### config.mk
export PLATFORM = ihp-sg13g2
export DESIGN_NAME = uart_tx_arbiter
export DESIGN_NICKNAME = d
export VERILOG_FILES = /design/src/rtl/uart_tx_arbiter.sv
export SDC_FILE = /design/constraint.sdc
export NUM_CORES = 1
export LEC_CHECK = 0
export ABC_CLOCK_PERIOD_IN_PS = 1250
export BUFFER_PORTS_ARGS = -buffer_cell sg13g2_buf_2
export CAP_MARGIN = 30
export CELL_PAD_IN_SITES_DETAIL_PLACEMENT = 0
export CELL_PAD_IN_SITES_GLOBAL_PLACEMENT = 1
export CORE_MARGIN = 18
export CORE_UTILIZATION = 39
export DETAILED_ROUTE_END_ITERATION = 16
export PLACE_DENSITY_LB_ADDON = 0.1
export SETUP_SLACK_MARGIN = 0.05
export SKIP_CTS_REPAIR_TIMING = 1
export SYNTH_ARGS = -nofsm -noshare
export SYNTH_HDL_FRONTEND = slang
export SYNTH_SLANG_ARGS = --single-unit
### constraint.sdc
create_clock -name clk_50M -period 1.25 [get_ports clk_50M]
set_clock_uncertainty 0.2 [all_clocks]
set_input_delay 0.3125 -clock clk_50M [delete_from_list [all_inputs] [get_ports clk_50M]]
set_output_delay 0.3125 -clock clk_50M [all_outputs]
set_load 0.02 [all_outputs]
### src/rtl/uart_tx_arbiter.sv
// uart_tx_arbiter: round-robin front end for a shared UART transmit path.
// Takes one byte at a time from the winning requester, fires a one-cycle
// write strobe into the TX datapath, then follows tx_busy until the frame
// has finished before arbitrating again. A missing busy response within
// START_TIMEOUT cycles drops the byte and raises a one-cycle tx_err.
module uart_tx_arbiter #(
    parameter int NUM_REQ       = 4,
    parameter int START_TIMEOUT = 16
) (
    input  logic                   clk_50M,
    input  logic                   reset,
    input  logic [NUM_REQ-1:0]     req,
    input  logic [NUM_REQ*8-1:0]   req_data,
    output logic [NUM_REQ-1:0]     grant,
    output logic                   tx_write,
    output logic [7:0]             tx_data,
    input  logic                   tx_busy,
    output logic [2:0]             active_id,
    output logic                   idle,
    output logic                   tx_err
);

    // Counter holds values 0..START_TIMEOUT inclusive.
    localparam int                CNT_W   = $clog2(START_TIMEOUT + 1);
    localparam logic [CNT_W-1:0]  CNT_MAX = CNT_W'(START_TIMEOUT);
    localparam logic [CNT_W-1:0]  CNT_ONE = CNT_W'(1);
    localparam logic [CNT_W-1:0]  CNT_ZERO = CNT_W'(0);
    // Reset value of active_id so requester 0 is searched first.
    localparam logic [2:0]        LAST_ID = 3'(NUM_REQ - 1);

    typedef enum logic [1:0] {
        ST_IDLE      = 2'd0,
        ST_WAIT_BUSY = 2'd1,
        ST_WAIT_DONE = 2'd2
    } state_t;

    // Distance of requester idx from the one after last_id, walking upward
    // and wrapping at NUM_REQ. Smallest distance wins the search.
    function automatic int rank_of(input int idx, input logic [2:0] last_id);
        int last_i;
        last_i = int'(last_id);
        if (idx > last_i) begin
            return idx - last_i - 1;
        end else begin
            return idx + NUM_REQ - last_i - 1;
        end
    endfunction

    state_t                state_r, state_s;
    logic [CNT_W-1:0]      cnt_r, cnt_s, cnt_inc_s;
    logic [NUM_REQ-1:0]    grant_r, grant_s;
    logic                  tx_write_r, tx_write_s;
    logic [7:0]            tx_data_r, tx_data_s;
    logic [2:0]            active_id_r, active_id_s;
    logic                  idle_r, idle_s;
    logic                  tx_err_r, tx_err_s;

    logic                  win_found_s;
    logic [2:0]            win_id_s;
    logic [7:0]            win_byte_s;
    int                    best_rank_s;

    // Round-robin search: pick the pending requester closest after active_id.
    always_comb begin
        win_found_s = 1'b0;
        win_id_s    = 3'd0;
        win_byte_s  = 8'h00;
        best_rank_s = NUM_REQ;
        for (int i = 0; i < NUM_REQ; i++) begin
            if (req[i] && (rank_of(i, active_id_r) < best_rank_s)) begin
                best_rank_s = rank_of(i, active_id_r);
                win_found_s = 1'b1;
                win_id_s    = 3'(i);
                win_byte_s  = req_data[i*8 +: 8];
            end else begin
                best_rank_s = best_rank_s;
            end
        end
    end

    // Saturating increment of the start-timeout counter.
    always_comb begin
        if (cnt_r == CNT_MAX) begin
            cnt_inc_s = cnt_r;
        end else begin
            cnt_inc_s = cnt_r + CNT_ONE;
        end
    end

    // Next-state and next-output logic; outputs are registered below.
    always_comb begin
        state_s     = state_r;
        cnt_s       = cnt_r;
        grant_s     = {NUM_REQ{1'b0}};
        tx_write_s  = 1'b0;
        tx_data_s   = tx_data_r;
        active_id_s = active_id_r;
        tx_err_s    = 1'b0;
        case (state_r)
            ST_IDLE: begin
                // A busy TX path (e.g. a foreign write) blocks arbitration.
                if (win_found_s && !tx_busy) begin
                    state_s           = ST_WAIT_BUSY;
                    cnt_s             = CNT_ZERO;
                    grant_s[win_id_s] = 1'b1;
                    tx_write_s        = 1'b1;
                    tx_data_s         = win_byte_s;
                    active_id_s       = win_id_s;
                end else begin
                    state_s = ST_IDLE;
                end
            end
            ST_WAIT_BUSY: begin
                // The strobe cycle itself is too early for the TX path to
                // have responded, so busy is only honoured afterwards.
                if (tx_busy && !tx_write_r) begin
                    state_s = ST_WAIT_DONE;
                end else if (cnt_inc_s == CNT_MAX) begin
                    // Byte is dropped; no retry.
                    cnt_s    = cnt_inc_s;
                    tx_err_s = 1'b1;
                    state_s  = ST_IDLE;
                end else begin
                    cnt_s = cnt_inc_s;
                end
            end
            ST_WAIT_DONE: begin
                if (!tx_busy) begin
                    state_s = ST_IDLE;
                end else begin
                    state_s = ST_WAIT_DONE;
                end
            end
            default: begin
                state_s = ST_IDLE;
            end
        endcase
        idle_s = (state_s == ST_IDLE);
    end

    // State, counter and output registers with asynchronous reset.
    always_ff @(posedge clk_50M or posedge reset) begin
        if (reset) begin
            state_r     <= ST_IDLE;
            cnt_r       <= CNT_ZERO;
            grant_r     <= {NUM_REQ{1'b0}};
            tx_write_r  <= 1'b0;
            tx_data_r   <= 8'h00;
            active_id_r <= LAST_ID;
            idle_r      <= 1'b1;
            tx_err_r    <= 1'b0;
        end else begin
            state_r     <= state_s;
            cnt_r       <= cnt_s;
            grant_r     <= grant_s;
            tx_write_r  <= tx_write_s;
            tx_data_r   <= tx_data_s;
            active_id_r <= active_id_s;
            idle_r      <= idle_s;
            tx_err_r    <= tx_err_s;
        end
    end

    assign grant     = grant_r;
    assign tx_write  = tx_write_r;
    assign tx_data   = tx_data_r;
    assign active_id = active_id_r;
    assign idle      = idle_r;
    assign tx_err    = tx_err_r;

endmodule
==> results of run 1 <==
==> cells in the final DEF, fill, tap and decap left out, drive strengths merged, types with 2 or more instances in the layout <==
cell type and instances:
dfrbpq 24, nand2b 6, nor2 9, buf 108, inv 21, nor3 2, and2 2, xnor2 2
a221oi 2, a22oi 17, nor4 3, nor2b 2, a21oi 17, a21o 3, nand3 11, nand2 12
o21ai 20
==> registers in the layout, summed over array words and instances (netlist names) <==
signal,cells
state_r,2
idle,1
active_id,2
tx_data,8
cnt_r,5
tx_write,1
grant,4
tx_err,1
==> worst max-delay path by stage <==
stage | startpoint | end
finish | req[2] | cnt_r[0]
global route | active_id[0] | tx_data[1]
CTS | active_id[0] | tx_data[3]
detailed placement | req[1] | tx_data[6]
global placement | req[1] | tx_data[6]
floorplan | req[1] | cnt_r[2]
==> cells by family after synthesis <==
logic type,share of synthesized area [%]
AOI/OAI and AO/OA,22.8
and+or+nand+nor,18.7
buffers and inverters,12.1
other,0.279
DFF,45.1
xor gates and xnor gates,1.11
==> through the flow <==
step	instances	setup TNS [ps]	cell area [µm²]	utilization, %
after detailed placement	249	-2740	3260	50.5
final	266	0	3550	55.2
after floorplan	170	0	2610	-
after global placement	249	-2080	3260	50.5
after CTS	254	-306	3330	51.7
after global routing	266	-279	3550	55.2
==> worst max-delay path: stages <==
cell and delay (ps):
buf_16 60, nor4_2 160, or4_1 210, inv_8 50
nor2_2 110, buf_1 100, a21o_1 90
==> cell type report <==
class,count,area [µm²]
fill,379,2890
sequential,24,1180
inverter,21,127
tie,1,7.26
clock buffer,5,72.6
multi-input combinational,112,1150
timing repair buffer,103,1010
==> layer usage <==
layer	vias up	track usage, %
Metal5	-	0
Metal4	0	0
Metal3	22	9.31
Metal2	674	14.5
Metal1	801	-
==> power groups by stage <==
stage	clock network (mW)	logic (mW)	registers, mW
detailed placement	0	1.16	1.56
finish	0.300	1.29	1.56
floorplan	0	0.742	1.61
CTS	0.310	1.17	1.55
global route	0.337	1.42	1.58
global placement	0	1.14	1.56
==> results.toml, run 1 <==
[detailed_routing]
top_layer = "Metal4"
dr_wl_metal4_um = 107
wire_per_inst_um = 22.5
drc = 0
drt_iter0_markers = 66
antenna_left = 0
wl_um = 5980
drt-metal2-wl_um = 3360
viasPerCell = 5.63
drtPass1Iterations = 4
routed-wl-metal3_um = 2510
via_count = 1497

[die]
core_area_um2 = 6440
rows = 21
dieArea_um2 = 13900
die_height_um = 118
start_util_pct = 40.5
num_io_pins = 57
die_width_um = 118
tapCellCount = 0

[logic_synthesis]
synth_top_cell_area_share_pct = 45.1
synthTopCellsByCount = "dfrbpq_1 (24), inv_1 (20), o21ai_1 (20)"
ys_ff_latch = 24
syn_inst = 170
synth_area_leaders = "dfrbpq_1 (45%), a22oi_1 (7.1%), o21ai_1 (7.0%)"
synth.avg_cell_area_um2 = 15.3
synth_seq_area_share_pct = 45.1
synth_nets = 209
yosys_warnings = 1
syn_area_um2 = 2610
yosysTopAreaCell = "dfrbpq_1"
synthFlopType = "dfrbpq_1"
yosysMostFrequentCell = "dfrbpq_1"
synth.distinct_cells = 33

[sta]
slew_headroom_pct = 91.2
worst_slew_pin_slew_ps = 220
slew_violations = 0
fmax_mhz = 824
min_period_ps = 1210
final.setup.worst_slack_ps = 36.9
setup_viol = 0
fin_crit_sh_pct = 97.1
hold_viol = 0
drv_fanout = 0
rsz0062_at_grt = "true"
whs_ps = 102

[global_routing]
overflow = 0
antenna_found_initial = 0
grt_pass1_vias = 1503
grt_use_total_pct = 5.78
grt_pass1_wl_um = 9020
grt_max_degree = 9

[pwr]
leakagePower_nw = 202
p_comb_share_pct = 41.0
ir_drop_mv = 4.32
seqPwrFrac_pct = 49.5
power_mw = 3.14
p_sw_mw = 0.963
pwr-share-clk_pct = 9.5
switching_share_pct = 30.6
p_int_mw = 2.18
power_density_nw_per_um2 = 884

[placed_design]
gp_congestion = 0.563
dpl_worst_slack_ps = -176
dp_hpwl_um = 4780
port_buffers = 55

[clocking]
cts_tree = "built"
max-clock-path-buffers = 2
path_clk_slew_ps = 40
htree_levels = 2
numCtsBuffers = 5
clockRootBuffer = "buf_4"
cts_sinks = 24
insertion_delay_ps = 190

[cells_and_area]
area_growth_syn_to_layout_pct = 36.4
diodes = 0
drive_gt1_share_pct = 34.6
fin_nets = 307

[status]
status = "complete, no violations"

[critical_path]
cp.arrival_ps = 1090
rr_startpoint = "active_id[0]"
r2r_setup_slack_ps = 40
crit_fanout = 5
ff2ff_path_depth = 7
start_kind = "input pin"
crit_required_ps = 1130
crit_type = "input pin to register"
end_kind = "register"
r2r-end = "tx_data[1]"

[flow_run]
max-cap-violations = 0

[hold_path]
hold_end = "tx_data[6]"
hp-class = "register to register"
hp-start = "tx_data[6]"
hold_depth = 2
Note: power is estimated with default switching activity, not from simulation.
==> run 2, diff against run 1 <==
--- a/config.mk
+++ b/config.mk
@@ -5,15 +5,16 @@
 export SDC_FILE = /design/constraint.sdc
 export NUM_CORES = 1
 export LEC_CHECK = 0
+export ABC_AREA = 1
 export ABC_CLOCK_PERIOD_IN_PS = 1250
 export BUFFER_PORTS_ARGS = -buffer_cell sg13g2_buf_2
 export CAP_MARGIN = 30
 export CELL_PAD_IN_SITES_DETAIL_PLACEMENT = 0
 export CELL_PAD_IN_SITES_GLOBAL_PLACEMENT = 1
 export CORE_MARGIN = 18
-export CORE_UTILIZATION = 39
+export CORE_UTILIZATION = 38
 export DETAILED_ROUTE_END_ITERATION = 16
-export PLACE_DENSITY_LB_ADDON = 0.1
+export PLACE_DENSITY = 0.91
 export SETUP_SLACK_MARGIN = 0.05
 export SKIP_CTS_REPAIR_TIMING = 1
 export SYNTH_ARGS = -nofsm -noshare
==> run 2 against run 1 <==
  * Sequential power decreased by 3%
  * The run now ends with negative setup slack unresolved
  * Final cell count increased by 12%
  * Non-clock buffer count increased by 1
  * Synthesized cell count increased by 14%
  * Final area increased by 4.3%
  * Power increased by 3.1%
  * Fmax decreased by 7.1%
  * Critical path depth increased by 8
  * Global-route usage decreased by 0.14 points
  * Area after synthesis increased by 1.5%
  * Combinational power increased by 9%
  * Register-to-register slack got worse by 90 ps
  * Largest power group unchanged
==> results.toml, run 2 <==
[pwr]
power_mw = 3.24
p_int_mw = 2.24
ir_drop_mv = 12.8
p_sw_mw = 0.999
pwr-share-clk_pct = 9.3
p_comb_share_pct = 43.6
power_density_nw_per_um2 = 874
leakagePower_nw = 202
seqPwrFrac_pct = 47.1
switching_share_pct = 30.8

[die]
dieArea_um2 = 14300
die_height_um = 119
num_io_pins = 57
core_area_um2 = 6590
rows = 21
die_width_um = 119
start_util_pct = 40.1
tapCellCount = 0

[global_routing]
antenna_found_initial = 0
grt_pass1_wl_um = 8910
grt_max_degree = 9
overflow = 0
grt_pass1_vias = 1536
grt_use_total_pct = 5.64

[critical_path]
crit_type = "input pin to register"
worst_path_max_delay_cell = "buf_2"
end_kind = "register"
start_kind = "input pin"
crit_required_ps = 1130
crit_path_max_incr_delay_ps = 100
r2r-end = "tx_data[2]"
crit_path_frequent_cell = "nand2_2"
r2r_setup_slack_ps = -50
cp.arrival_ps = 1190
rr_startpoint = "active_id[1]"
ff2ff_path_depth = 12
crit_fanout = 4
cp_cell_sequence = "buf_2, nand2_2, nand2_2, nand2_2, nand2_2, nand2_2, nand2_2, nand2_2, nand2_2, nand2_2, buf_2, nand3_1, nand2_2, nor2_2, nor2b_2"

[clocking]
cts_sinks = 24
insertion_delay_ps = 190
htree_levels = 2
max-clock-path-buffers = 2
numCtsBuffers = 5
cts_tree = "built"
clockRootBuffer = "buf_4"
path_clk_slew_ps = 50

[logic_synthesis]
synthFlopType = "dfrbpq_1"
synth_top_cell_area_share_pct = 44.4
yosysTopAreaCell = "dfrbpq_1"
ys_ff_latch = 24
synth_area_leaders = "dfrbpq_1 (44%), nand2_1 (11%), nand3_1 (5.8%)"
syn_inst = 194
synth.avg_cell_area_um2 = 13.6
yosys_warnings = 1
synth_seq_area_share_pct = 44.4
synth_nets = 233
yosysMostFrequentCell = "nand2_1"
synthTopCellsByCount = "nand2_1 (41), inv_1 (27), dfrbpq_1 (24)"
synth.distinct_cells = 26
syn_area_um2 = 2650

[detailed_routing]
drt_iter0_markers = 53
wl_um = 5780
drc = 0
drt-metal2-wl_um = 3250
wire_per_inst_um = 19.3
top_layer = "Metal4"
routed-wl-metal3_um = 2440
drtPass1Iterations = 4
via_count = 1451
dr_wl_metal4_um = 89
antenna_left = 0
viasPerCell = 4.85

[cells_and_area]
final_common_cell = "buf_2"
largest_register_ffs = 8
drive_gt1_share_pct = 44.5
fin_nets = 340
n_fill_cell = 393
final_cell_count_no_fill = 299
area_growth_syn_to_layout_pct = 40.1
final_cell_mix = "buf_2 (67), buf_1 (34), nand2_1 (28)"
diodes = 0

[sta]
final.setup.worst_slack_ps = -56.4
worst_slew_pin_slew_ps = 154
slew_violations = 0
setup_viol = 9
drv_fanout = 0
fin_crit_sh_pct = 105
rsz0062_at_grt = "true"
hold_viol = 0
min_period_ps = 1310
fmax_mhz = 765
setup_tns_ps = -345
slew_headroom_pct = 93.9

[hold_path]
hold_depth = 3
hp-start = "req_data[17]"
hold_end = "tx_data[1]"
hp-class = "input pin to register"

[placed_design]
dpl.cell_count = 285
port_buffers = 55
gp_congestion = 0.513
dp_hpwl_um = 4840

[status]
violations = "negative setup slack"
status = "complete, but fails checks"

[flow_run]
max-cap-violations = 0
## run 2: changes by cell type in the layout (fill, tap and decap cells not counted), sizes merged, moves of 8 or more
cell   previous run  this run
nand2            12        52
a22oi            17         2
a21oi            17         4
inv              21        30
nor2              9        17
## run 2: logic make-up after synthesis
kind of cell	Yosys count	share of synthesized area, %
other cells	1	0.274
flops	24	44.4
compound gates	22	8.09
xor+xnor	4	2.19
simple gates	109	36.7
buf+inv	34	8.30
## run 2: routing by layer
| layer | GRT usage (%) | up-vias |
|---|---|---|
| Metal1 | - | 838 |
| Metal2 | 14.3 | 594 |
| Metal3 | 8.94 | 19 |
| Metal4 | 0 | 0 |
| Metal5 | 0 | - |
## run 2: worst max-delay path: cells and delay by family
kind | cells | cell delay, ps
buf+inv | 2 | 190
simple gates | 13 | 670
## run 2: cell type report
cell class	instances	area (µm²)	area share, %
clock buffer	5	72.6	1.96
tie	1	7.26	0.196
sequential	24	1180	31.9
inverter	30	189	5.09
timing repair buffer	104	925	25.0
multi-input combinational	135	1330	35.8
## run 2: worst max-delay path by stage
stage,cells past startpoint,start,endpoint
after floorplan,14,req[1],tx_data[2]
after global placement,13,req[1],tx_data[4]
after detailed placement,13,req[1],tx_data[4]
after CTS,11,active_id[1],tx_data[4]
after global routing,11,active_id[1],tx_data[4]
final,15,req[1],tx_data[2]
## run 2: power by group through the flow
stage               sequential [mW]  combinational [mW]  clock [mW]
CTS                            1.51                1.29       0.307
finish                         1.52                1.41       0.302
global route                   1.55                1.57       0.335
floorplan                      1.59               0.735           0
global placement               1.52                1.27           0
detailed placement             1.52                1.28           0
## run 2: metrics by stage
stage                     utilization (%)  worst slack, ps  hold slack, ps  area (µm²)
final                                56.2            -56.4             103        3710
after global routing                 56.2             -156             101        3710
after CTS                            53.2             -160             105        3510
after detailed placement             52.1             -262             118        3430
after global placement               52.1             -260             109        3430
after floorplan                         -             -116            86.8        2670
